$ cat src/rtl/if_stage_if.sv
// rtl/if_stage_if.sv - IF-stage bundle: hazard/redirect inputs, imem port, IF/ID outputs
interface if_stage_if #(
  parameter int IMEM_AW = 14
);
  logic               WPC;
  logic               ID_stall;
  logic               br_taken;
  logic [31:0]        br_target;
  logic               jmp;
  logic [31:0]        jmp_target;
  logic               exc_req;
  logic               eret;
  logic [31:0]        epc;
  logic [IMEM_AW-1:0] imem_addr;
  logic [31:0]        imem_rdata;
  logic [31:0]        ID_inst;
  logic [31:0]        ID_pc_plus4;
  logic               ID_valid;
  logic               IF_adel;

  modport master (
    input  WPC, ID_stall, br_taken, br_target, jmp, jmp_target,
           exc_req, eret, epc, imem_rdata,
    output imem_addr, ID_inst, ID_pc_plus4, ID_valid, IF_adel
  );

  modport slave (
    output WPC, ID_stall, br_taken, br_target, jmp, jmp_target,
           exc_req, eret, epc, imem_rdata,
    input  imem_addr, ID_inst, ID_pc_plus4, ID_valid, IF_adel
  );
endinterface

$ cat src/rtl/if_stage.sv
// rtl/if_stage.sv - Minisys-1A instruction fetch: PC register, next-PC select, IF/ID register
module if_stage #(
  parameter logic [31:0] RESET_PC   = 32'h0000_0000,
  parameter logic [31:0] EXC_VECTOR = 32'h0000_F000,
  parameter int          IMEM_AW    = 14
) (
  input  logic          clk,
  input  logic          rst_n,
  if_stage_if.master    bus
);

  logic [31:0] pc;
  logic [31:0] pc_plus4;
  logic [31:0] pc_next;
  logic        redirect;

  assign pc_plus4 = pc + 32'd4;
  assign redirect = bus.exc_req | bus.eret | bus.jmp | bus.br_taken;

  // Redirects sit above the interlock so a flush during a stall still steers the PC.
  always_comb begin
    pc_next = pc_plus4;
    if (bus.exc_req)       pc_next = EXC_VECTOR;
    else if (bus.eret)     pc_next = bus.epc;
    else if (bus.jmp)      pc_next = bus.jmp_target;
    else if (bus.br_taken) pc_next = bus.br_target;
    else if (!bus.WPC)     pc_next = pc;
  end

  always_ff @(posedge clk or negedge rst_n) begin
    if (!rst_n) pc <= RESET_PC;
    else        pc <= pc_next;
  end

  // Flush keeps ID_pc_plus4 so the squashed slot still carries its last link value.
  always_ff @(posedge clk or negedge rst_n) begin
    if (!rst_n) begin
      bus.ID_inst     <= 32'd0;
      bus.ID_pc_plus4 <= 32'd0;
      bus.ID_valid    <= 1'b0;
      bus.IF_adel     <= 1'b0;
    end else if (redirect) begin
      bus.ID_inst  <= 32'd0;
      bus.ID_valid <= 1'b0;
      bus.IF_adel  <= 1'b0;
    end else if (!bus.ID_stall) begin
      bus.ID_inst     <= bus.imem_rdata;
      bus.ID_pc_plus4 <= pc_plus4;
      bus.ID_valid    <= 1'b1;
      bus.IF_adel     <= (pc[1:0] != 2'b00);
    end
  end

  assign bus.imem_addr = pc[IMEM_AW+1:2];

endmodule

$ cat src/flat_wrapper.sv
// flat-port wrapper written by rule: the top's interface ports become plain ports
module if_stage_flat 
#(
  parameter logic [31:0] RESET_PC   = 32'h0000_0000,
  parameter logic [31:0] EXC_VECTOR = 32'h0000_F000,
  parameter int          IMEM_AW    = 14
)
  (clk, rst_n, bus_WPC, bus_ID_stall, bus_br_taken, bus_br_target, bus_jmp, bus_jmp_target, bus_exc_req, bus_eret, bus_epc, bus_imem_rdata, bus_imem_addr, bus_ID_inst, bus_ID_pc_plus4, bus_ID_valid, bus_IF_adel);
  if_stage_if #(.IMEM_AW(IMEM_AW)) bus_i ();
  input  logic clk;
  input  logic rst_n;
  input wire logic [$bits(bus_i.WPC)-1:0] bus_WPC;
  input wire logic [$bits(bus_i.ID_stall)-1:0] bus_ID_stall;
  input wire logic [$bits(bus_i.br_taken)-1:0] bus_br_taken;
  input wire logic [$bits(bus_i.br_target)-1:0] bus_br_target;
  input wire logic [$bits(bus_i.jmp)-1:0] bus_jmp;
  input wire logic [$bits(bus_i.jmp_target)-1:0] bus_jmp_target;
  input wire logic [$bits(bus_i.exc_req)-1:0] bus_exc_req;
  input wire logic [$bits(bus_i.eret)-1:0] bus_eret;
  input wire logic [$bits(bus_i.epc)-1:0] bus_epc;
  input wire logic [$bits(bus_i.imem_rdata)-1:0] bus_imem_rdata;
  output wire logic [$bits(bus_i.imem_addr)-1:0] bus_imem_addr;
  output wire logic [$bits(bus_i.ID_inst)-1:0] bus_ID_inst;
  output wire logic [$bits(bus_i.ID_pc_plus4)-1:0] bus_ID_pc_plus4;
  output wire logic [$bits(bus_i.ID_valid)-1:0] bus_ID_valid;
  output wire logic [$bits(bus_i.IF_adel)-1:0] bus_IF_adel;
  assign bus_i.WPC = bus_WPC;
  assign bus_i.ID_stall = bus_ID_stall;
  assign bus_i.br_taken = bus_br_taken;
  assign bus_i.br_target = bus_br_target;
  assign bus_i.jmp = bus_jmp;
  assign bus_i.jmp_target = bus_jmp_target;
  assign bus_i.exc_req = bus_exc_req;
  assign bus_i.eret = bus_eret;
  assign bus_i.epc = bus_epc;
  assign bus_i.imem_rdata = bus_imem_rdata;
  assign bus_imem_addr = bus_i.imem_addr;
  assign bus_ID_inst = bus_i.ID_inst;
  assign bus_ID_pc_plus4 = bus_i.ID_pc_plus4;
  assign bus_ID_valid = bus_i.ID_valid;
  assign bus_IF_adel = bus_i.IF_adel;
  if_stage #(.RESET_PC(RESET_PC), .EXC_VECTOR(EXC_VECTOR), .IMEM_AW(IMEM_AW)) u_core (.clk(clk), .rst_n(rst_n), .bus(bus_i));
endmodule
$ cat config.mk
export PLATFORM = asap7
export DESIGN_NAME = if_stage_flat
export DESIGN_NICKNAME = d
export VERILOG_FILES = /design/src/rtl/if_stage_if.sv /design/src/rtl/if_stage.sv /design/src/flat_wrapper.sv
export SDC_FILE = /design/constraint.sdc
export NUM_CORES = 1
export LEC_CHECK = 0
export ABC_AREA = 1
export BUFFER_PORTS_ARGS = -buffer_cell BUFx4_ASAP7_75t_R
export CORE_MARGIN = 1.2
export CORE_UTILIZATION = 25
export CORNER = WC
export CTS_CLUSTER_DIAMETER = 5
export DETAILED_ROUTE_END_ITERATION = 8
export PLACE_DENSITY = 0.57
export SLEW_MARGIN = 15
export SYNTH_ARGS = -nofsm -noshare
export SYNTH_HDL_FRONTEND = slang
export SYNTH_SLANG_ARGS = --single-unit
export TNS_END_PERCENT = 50
$ cat constraint.sdc
# times in ps, capacitances in fF
create_clock -name clk -period 390 [get_ports clk]
set_clock_uncertainty 10 [all_clocks]
set_input_delay 78 -clock clk [delete_from_list [all_inputs] [get_ports clk]]
set_output_delay 78 -clock clk [all_outputs]
set_load 1 [all_outputs]
==> impl_summary.txt, run 1 <==
----------------------------------------------------
[Logic synthesis]
  Dominant combinational cell family by area after synthesis ... compound AO/OA/AOI/OAI gates
  Commonest cells in the synthesized netlist ... INVx1_ASAP7_75t_R (112), DFFASRHQNx1_ASAP7_75t_R (98), NOR2x1_ASAP7_75t_R (80)
  Share of the synthesized area in compound gates (AO/OA/AOI/OAI) ... 26.8%
  Yosys top cell by area ... DFFASRHQNx1_ASAP7_75t_R
  Post-synthesis sequential area ratio ... 42.5%
  Post-synthesis cell count ... 637
  Post-synth top flop ... DFFASRHQNx1_ASAP7_75t_R
  Yosys reg bits ... 98
  Fraction of post-synthesis cell area in the top cell type by area ... 42.5%
  Dominant cells by area after synthesis ... DFFASRHQNx1_ASAP7_75t_R (43%), NOR2x1_ASAP7_75t_R (8.0%), AO22x1_ASAP7_75t_R (7.1%), INVx1_ASAP7_75t_R (5.6%), OAI21x1_ASAP7_75t_R (5.5%)
  Xor-xnor portion of the synthesized cell area ... 4.04%
  Synth Area per Inst ... 0.137 µm²
  Adder-cell share of the synthesized area ... 0%
  Synthesized cell area ... 87.4 µm²
  Cell with the most instances after synthesis ... INVx1_ASAP7_75t_R
  Unique masters post-synth ... 31
  Count of yosys warnings during synthesis ... 1
  FFs w/ async S/R, synth ... 100%
  Synthesized-area fraction occupied by and/or/nand/nor cells ... 16.6%

[Cells and area]
  Layout Area Growth over Synthesis ... 46.9%
  Fraction of layout instances using a drive strength above 1 ... 42.1%
  Multi-input gate area ... 42.2 µm²
  Count of filler cells inserted in the layout ... 1716
  Total number of nets in the final design ... 1177
  Sequential cell area in the final layout ... 37.1 µm²
  Final core utilization ... 37.5%
  Antenna fix cells ... 0

[Power]
  Leakage power total ... 1470 nW
  P per Cell Area ... 4310 nW/µm²
  Power Total ... 0.000554 W
  Maximum resistive drop on vdd ... 1.85 mV

[Route]
  Overall via count from detail_route ... 7398
  Mean routed wirelength per cell ... 2.30 µm
  DRC violation total after the first TritonRoute iteration ... 170
  Number of design rule violations left after detail routing ... 0
  Wire length on M4 ... 285 µm
  Vias per cell ... 6.26
  Top layer in use ... M5
  Detail Route M3 WL ... 1.21 mm
  ANT nets after route ... 0
  Total detailed-routing wirelength ... 2.72 mm
  Detailed-router iteration count before antenna repair ... 4
  WL M2 ... 1.12 mm

[CTS]
  Clock-pin slew on the worst setup and hold paths ... 48 ps
  Clock tree from TritonCTS ... done
  Clk sinks ... 98
  Maximum buffer depth of the clock tree ... 2
  H-tree Lvls ... 3
  Clock latency of the later-clocked register in the worst-skew pair ... 99 ps
  Cell at the root of the clock tree ... BUFx4_ASAP7_75t_R
  Number of buffers added by the clock tree synthesis step ... 9

[Floorplanning]
  Die height ... 21.1 µm
  Row count ... 68
  Io pins ... 216
  Overall die width ... 21.1 µm
  Die ar. ... 445 µm²
  Standard cell core area ... 342 µm²
  Initial core utilization ... 25.5%

[Run status]
  Violated checks ... negative setup slack
  Run status ... complete, but fails checks

[Timing]
  Number of failing hold endpoints at the final stage ... 0
  Worst-case headroom to the max-slew limit ... 39.0%
  TNS Setup ... -518 ps
  Final setup violation count ... 40
  Final worst-path setup slack ... -27.1 ps
  Actual slew at the worst max-slew pin ... 195 ps
  Period minus WS final ... 417 ps
  Max-slew violations ... 0
  Period utilization ... 107%
  RSZ-0062 raised after global routing ... true
  Maximum clock frequency ... 2400 MHz

[Worst setup path]
  Cell with the biggest individual delay on the critical path ... DFFASRHQNx1_ASAP7_75t_R
  Critical Path, Cell by Cell ... NOR2x1 > NAND2x1 > NOR2x2 > BUFx3 > NAND3x1 > XOR2x2 > AOI21x1 > OAI21x1
  Path type of the worst setup path ... reg -> reg
  Worst r2r path cells ... 8
  Maximum single-stage delay on the critical path ... 107 ps
  Destination of the critical timing path ... u_core.pc[22]
  Element type at the critical path start ... register
  Kind of capture point of the worst setup path ... register
  R2R setup slack ... -27 ps
  Capturing point of the worst reg2reg path ... u_core.pc[22]
  Launching instance or port of the critical path ... u_core.pc[7]
  Worst endpoint required time ... 452 ps
  Crit path arrival time ... 479 ps
  Maximum net fanout on the critical path ... 6
  Worst R2R Start ... u_core.pc[7]

[GRT]
  Number of global-route vias before repair ... 6936
  Remaining global-route overflow ... 0
  Global-route wire length before repair ... 4.03 mm
  GRT Resource Usage Total ... 7.25%
  Pin count of the biggest net entering global routing ... 36

[Place]
  Port Buffers ... 215
  Detailed placement HPWL ... 2.14 mm
  Placer's final routability congestion estimate ... 0.557
  Worst setup timing slack at the placement stage ... -36.0 ps

[Worst hold path]
  Path type of the worst min-delay path ... in -> reg

[Run]
  Max-capacitance violation count ... 0

----------------------------------------------------
==> kinds of logic after synthesis <==
kind of cell,after synthesis
xor gates and xnor gates,22
DFF,98
other,1
buffers and inverters,160
AOI/OAI and AO/OA,198
and+or+nand+nor,158
==> state kept, by name (all words and copies together), names as in the netlist <==
| register | cells |
|---|---|
| u_core.bus.ID_pc_plus4 | 32 |
| u_core.bus.ID_valid | 1 |
| u_core.bus.IF_adel | 1 |
| u_core.bus.ID_inst | 32 |
| u_core.pc | 32 |
==> per-layer routing <==
| metal | up-vias | global-route usage, % |
|---|---|---|
| M1 | 2790 | - |
| M2 | 4059 | 16.8 |
| M3 | 446 | 13.4 |
| M4 | 103 | 3.48 |
| M5 | 0 | 1.96 |
| M6 | 0 | 0 |
| M7 | - | 0 |
==> worst max-delay path, delay by kind of cell, from the launching register on <==
| kind | cells | cell delay (ps) |
|---|---|---|
| and+or+nand+nor | 4 | 134 |
| xor gates and xnor gates | 1 | 57 |
| DFF | 1 | 107 |
| AOI/OAI and AO/OA | 2 | 39 |
| buffers and inverters | 1 | 40 |
==> worst min path at each step <==
stage | startpoint | to | slack, ps | cells past startpoint
global placement | u_core.bus.ID_pc_plus4[30] | u_core.bus.ID_pc_plus4[30] | 74 | 1
global route | bus_imem_rdata[22] | u_core.bus.ID_inst[22] | 0.01 | 2
floorplan | rst_n | u_core.bus.ID_inst[0] | 40 | 0
CTS | bus_imem_rdata[12] | u_core.bus.ID_inst[12] | 0.0005 | 2
detailed placement | u_core.bus.ID_pc_plus4[13] | u_core.bus.ID_pc_plus4[13] | 73 | 1
finish | bus_imem_rdata[29] | u_core.bus.ID_inst[29] | 6 | 2
==> per-stage QoR <==
step | instances | hold WS, ps | instance area, µm²
floorplan | 734 | 39.8 | 92.0
detailed placement | 1117 | 72.5 | 121
CTS | 1152 | 0.000541 | 126
global route | 1182 | 0.0117 | 128
global placement | 1117 | 74.1 | 121
finish | 1182 | 5.94 | 128
==> power breakdown <==
group          total [W]  internal, W  switching [W]
combinational   0.000198     0.000112      0.0000850
clock           0.000147    0.0000627      0.0000843
sequential      0.000209     0.000193      0.0000159
total           0.000554     0.000367       0.000185
==> area by class of cell <==
class | instances | area share, %
Sequential cell | 98 | 28.9
Timing Repair Buffer | 341 | 25.9
Tie cell | 98 | 3.34
Clock buffer | 13 | 1.23
Tap cell | 136 | 3.09
Multi-Input combinational cell | 378 | 32.9
Inverter | 115 | 4.19
Clock inverter | 3 | 0.420
==> cells in the final DEF, fill, tap and decap left out, types with 26 or more instances in the layout <==
| master | count |
|---|---|
| DFFASRHQNx1_ASAP7_75t_R | 98 |
| BUFx2_ASAP7_75t_R | 85 |
| AOI21x1_ASAP7_75t_R | 26 |
| NOR2x1_ASAP7_75t_R | 76 |
| NAND2x1_ASAP7_75t_R | 35 |
| AO221x1_ASAP7_75t_R | 26 |
| TIEHIx1_ASAP7_75t_R | 98 |
| BUFx6f_ASAP7_75t_R | 27 |
| AO22x1_ASAP7_75t_R | 46 |
| INVx1_ASAP7_75t_R | 100 |
| BUFx4_ASAP7_75t_R | 212 |
| OAI21x1_ASAP7_75t_R | 41 |
| AO21x1_ASAP7_75t_R | 37 |
==> timing repair <==
action,CTS,global route
pin swaps,18,12
setup endpoints to repair,54,61
hold buffers,4,24
setup buffers,15,6
resized for setup,42,25
endpoints found under the hold margin,32,24
No activity file was read; power rests on OpenSTA's default activity.
==> run 2, diff against run 1 <==
- CTS_BUF_LIST: unset -> BUFx4_ASAP7_75t_R
==> run 2 against run 1 <==
  * Setup slack got worse by 2.3 ps
  * Routed wire length about the same
  * The flow still finishes with violations (negative setup slack)
  * Via count grew 1.1%
  * Global-route usage hardly changed
  * Critical path type unchanged
  * Die area stayed put
  * Final cell count increased by 1.1%
  * Count of clock-buffer cells in the layout down 3
  * Sequential power about the same
  * Critical endpoint unchanged
  * Combinational power barely moved
  * Largest cell class unchanged
==> impl_summary.txt, run 2 (synthesis gave the netlist of run 1 again) <==
----------------------------------------------------
[Timing]
  Maximum clock frequency ... 2380 MHz
  Final setup violation count ... 44
  Max-slew violations ... 0
  Period utilization ... 108%
  Actual slew at the worst max-slew pin ... 220 ps
  Worst slack on hold paths ... 4.65 ps
  Period minus WS final ... 419 ps
  RSZ-0062 raised after global routing ... true
  Number of failing hold endpoints at the final stage ... 0
  Final worst-path setup slack ... -29.4 ps
  Worst-case headroom to the max-slew limit ... 31.2%

[Worst setup path]
  Critical Path, Cell by Cell ... NOR2x1 > NAND2x2 > NOR2x2 > BUFx3 > NAND3x1 > XOR2x2 > AOI21x1 > OAI21x1
  Worst r2r path cells ... 8
  Worst R2R Start ... u_core.pc[5]
  Maximum single-stage delay on the critical path ... 120 ps
  Kind of capture point of the worst setup path ... register
  Element type at the critical path start ... register
  Launching instance or port of the critical path ... u_core.pc[5]
  Destination of the critical timing path ... u_core.pc[22]
  Maximum net fanout on the critical path ... 6
  Cell with the biggest individual delay on the critical path ... DFFASRHQNx1_ASAP7_75t_R
  Crit path arrival time ... 482 ps
  R2R setup slack ... -29 ps
  Cell family contributing the most delay on the critical path ... simple AND/OR/NAND/NOR gates
  Capturing point of the worst reg2reg path ... u_core.pc[22]
  Worst endpoint required time ... 453 ps
  Path type of the worst setup path ... reg -> reg
  Number of buffer and inverter stages on the critical path ... 1
  Logic depth of the worst path, buffers included ... 8

[Worst hold path]
  Path type of the worst min-delay path ... in -> reg

[Floorplanning]
  Die ar. ... 445 µm²
  Overall die width ... 21.1 µm
  Die height ... 21.1 µm
  Standard cell core area ... 342 µm²
  Io pins ... 216
  Initial core utilization ... 25.5%
  Row count ... 68

[CTS]
  Clock-pin slew on the worst setup and hold paths ... 48 ps
  Clock latency of the later-clocked register in the worst-skew pair ... 101 ps
  Maximum buffer depth of the clock tree ... 2
  Number of buffers added by the clock tree synthesis step ... 9
  Cell at the root of the clock tree ... BUFx4_ASAP7_75t_R
  Clk sinks ... 98
  H-tree Lvls ... 3
  Clock tree from TritonCTS ... done

[Cells and area]
  Registers with the most flip-flops ... u_core.bus.ID_inst (32), u_core.bus.ID_pc_plus4 (32), u_core.pc (32)
  Leading cell type in the layout, fill and taps excluded ... BUFx4_ASAP7_75t_R
  Commonest cells after routing, fill and taps aside ... BUFx4_ASAP7_75t_R (213), INVx1_ASAP7_75t_R (100), BUFx2_ASAP7_75t_R (99), DFFASRHQNx1_ASAP7_75t_R (98), TIEHIx1_ASAP7_75t_R (98)
  Fraction of layout instances using a drive strength above 1 ... 42.7%
  Antenna fix cells ... 0
  Count of filler cells inserted in the layout ... 1703
  Layout Area Growth over Synthesis ... 47.5%
  Total number of nets in the final design ... 1190

[Power]
  Leakage power total ... 1470 nW
  Maximum resistive drop on vdd ... 1.45 mV
  Power Total ... 0.000536 W
  P per Cell Area ... 4160 nW/µm²

[Place]
  Placer's final routability congestion estimate ... 0.557
  Worst setup timing slack at the placement stage ... -36.0 ps
  Detailed placement HPWL ... 2.14 mm
  Port Buffers ... 215

[Run status]
  Violated checks ... negative setup slack
  Run status ... complete, but fails checks

[Route]
  ANT nets after route ... 0
  Total detailed-routing wirelength ... 2.72 mm
  Detailed-router iteration count before antenna repair ... 4
  Number of design rule violations left after detail routing ... 0
  DRC violation total after the first TritonRoute iteration ... 149
  Mean routed wirelength per cell ... 2.28 µm
  Overall via count from detail_route ... 7480
  Vias per cell ... 6.26

[GRT]
  Remaining global-route overflow ... 0
  GRT Resource Usage Total ... 7.25%
  Number of global-route vias before repair ... 6930
  Pin count of the biggest net entering global routing ... 36
  Global-route wire length before repair ... 4.03 mm

[Run]
  Max-capacitance violation count ... 0

----------------------------------------------------
-- run 2: where the power goes --
group | switching, W | internal, W | total (W)
Clock | 0.0000849 | 0.0000424 | 0.000127
Sequential | 0.0000159 | 0.000193 | 0.000209
Combinational | 0.0000855 | 0.000113 | 0.000200
-- run 2: final cells by class --
cell class	instances	area, µm²	share of cell area (%)
tie cells	98	4.29	3.33
clock buffers	10	1.02	0.792
repair buffers	354	34.2	26.5
flip-flops and latches	98	37.1	28.8
multi-input cells	378	42.2	32.7
inverters	115	5.39	4.19
well taps	136	3.97	3.08
clock inverters	6	0.714	0.554
-- run 2: worst reg2reg max path: stages, from the launching register on --
cell	delay (ps)
DFFASRHQNx1_ASAP7_75t_R	120
NOR2x1_ASAP7_75t_R	40
NAND2x2_ASAP7_75t_R	24
NOR2x2_ASAP7_75t_R	41
BUFx3_ASAP7_75t_R	42
NAND3x1_ASAP7_75t_R	18
XOR2x2_ASAP7_75t_R	57
AOI21x1_ASAP7_75t_R	17
OAI21x1_ASAP7_75t_R	23
-- run 2: metrics by stage --
| stage | util [%] | cells | instance area, µm² | TNS (ps) |
|---|---|---|---|---|
| after global routing | 37.7 | 1195 | 129 | -1239 |
| after detailed placement | 35.4 | 1117 | 121 | -1041 |
| after CTS | 36.6 | 1151 | 125 | -547 |
| after global placement | 35.4 | 1117 | 121 | -1060 |
| final | 37.7 | 1195 | 129 | -538 |
| after floorplan | - | 734 | 92.0 | -447 |
-- run 2: worst min-delay path by stage --
stage / start / to / slack (ps) / cells past startpoint
after detailed placement: u_core.bus.ID_pc_plus4[13] / u_core.bus.ID_pc_plus4[13] / 73 / 1
after global routing: bus_epc[20] / u_core.pc[20] / 0.2 / 3
final: bus_epc[20] / u_core.pc[20] / 5 / 3
after global placement: u_core.bus.ID_pc_plus4[30] / u_core.bus.ID_pc_plus4[30] / 74 / 1
after floorplan: rst_n / u_core.bus.ID_inst[0] / 40 / 0
after CTS: bus_imem_rdata[3] / u_core.bus.ID_inst[3] / 0.1 / 2
-- run 2: layer usage --
| metal | routed length, µm | global-route usage (%) |
|---|---|---|
| M7 | 0 | 0 |
| M2 | 1130 | 16.8 |
| M5 | 107 | 2.02 |
| M3 | 1210 | 13.3 |
| M6 | 0 | 0 |
| M4 | 282 | 3.53 |
-- run 2: what timing repair did --
action                     4_1_cts  5_1_grt
hold buffers                     4       37
setup endpoints to repair       54       60
pin swaps                       17       15
setup buffers                   14        7
cloned                           0        0
hold endpoints to repair        34       37
gates resized for setup         41       24
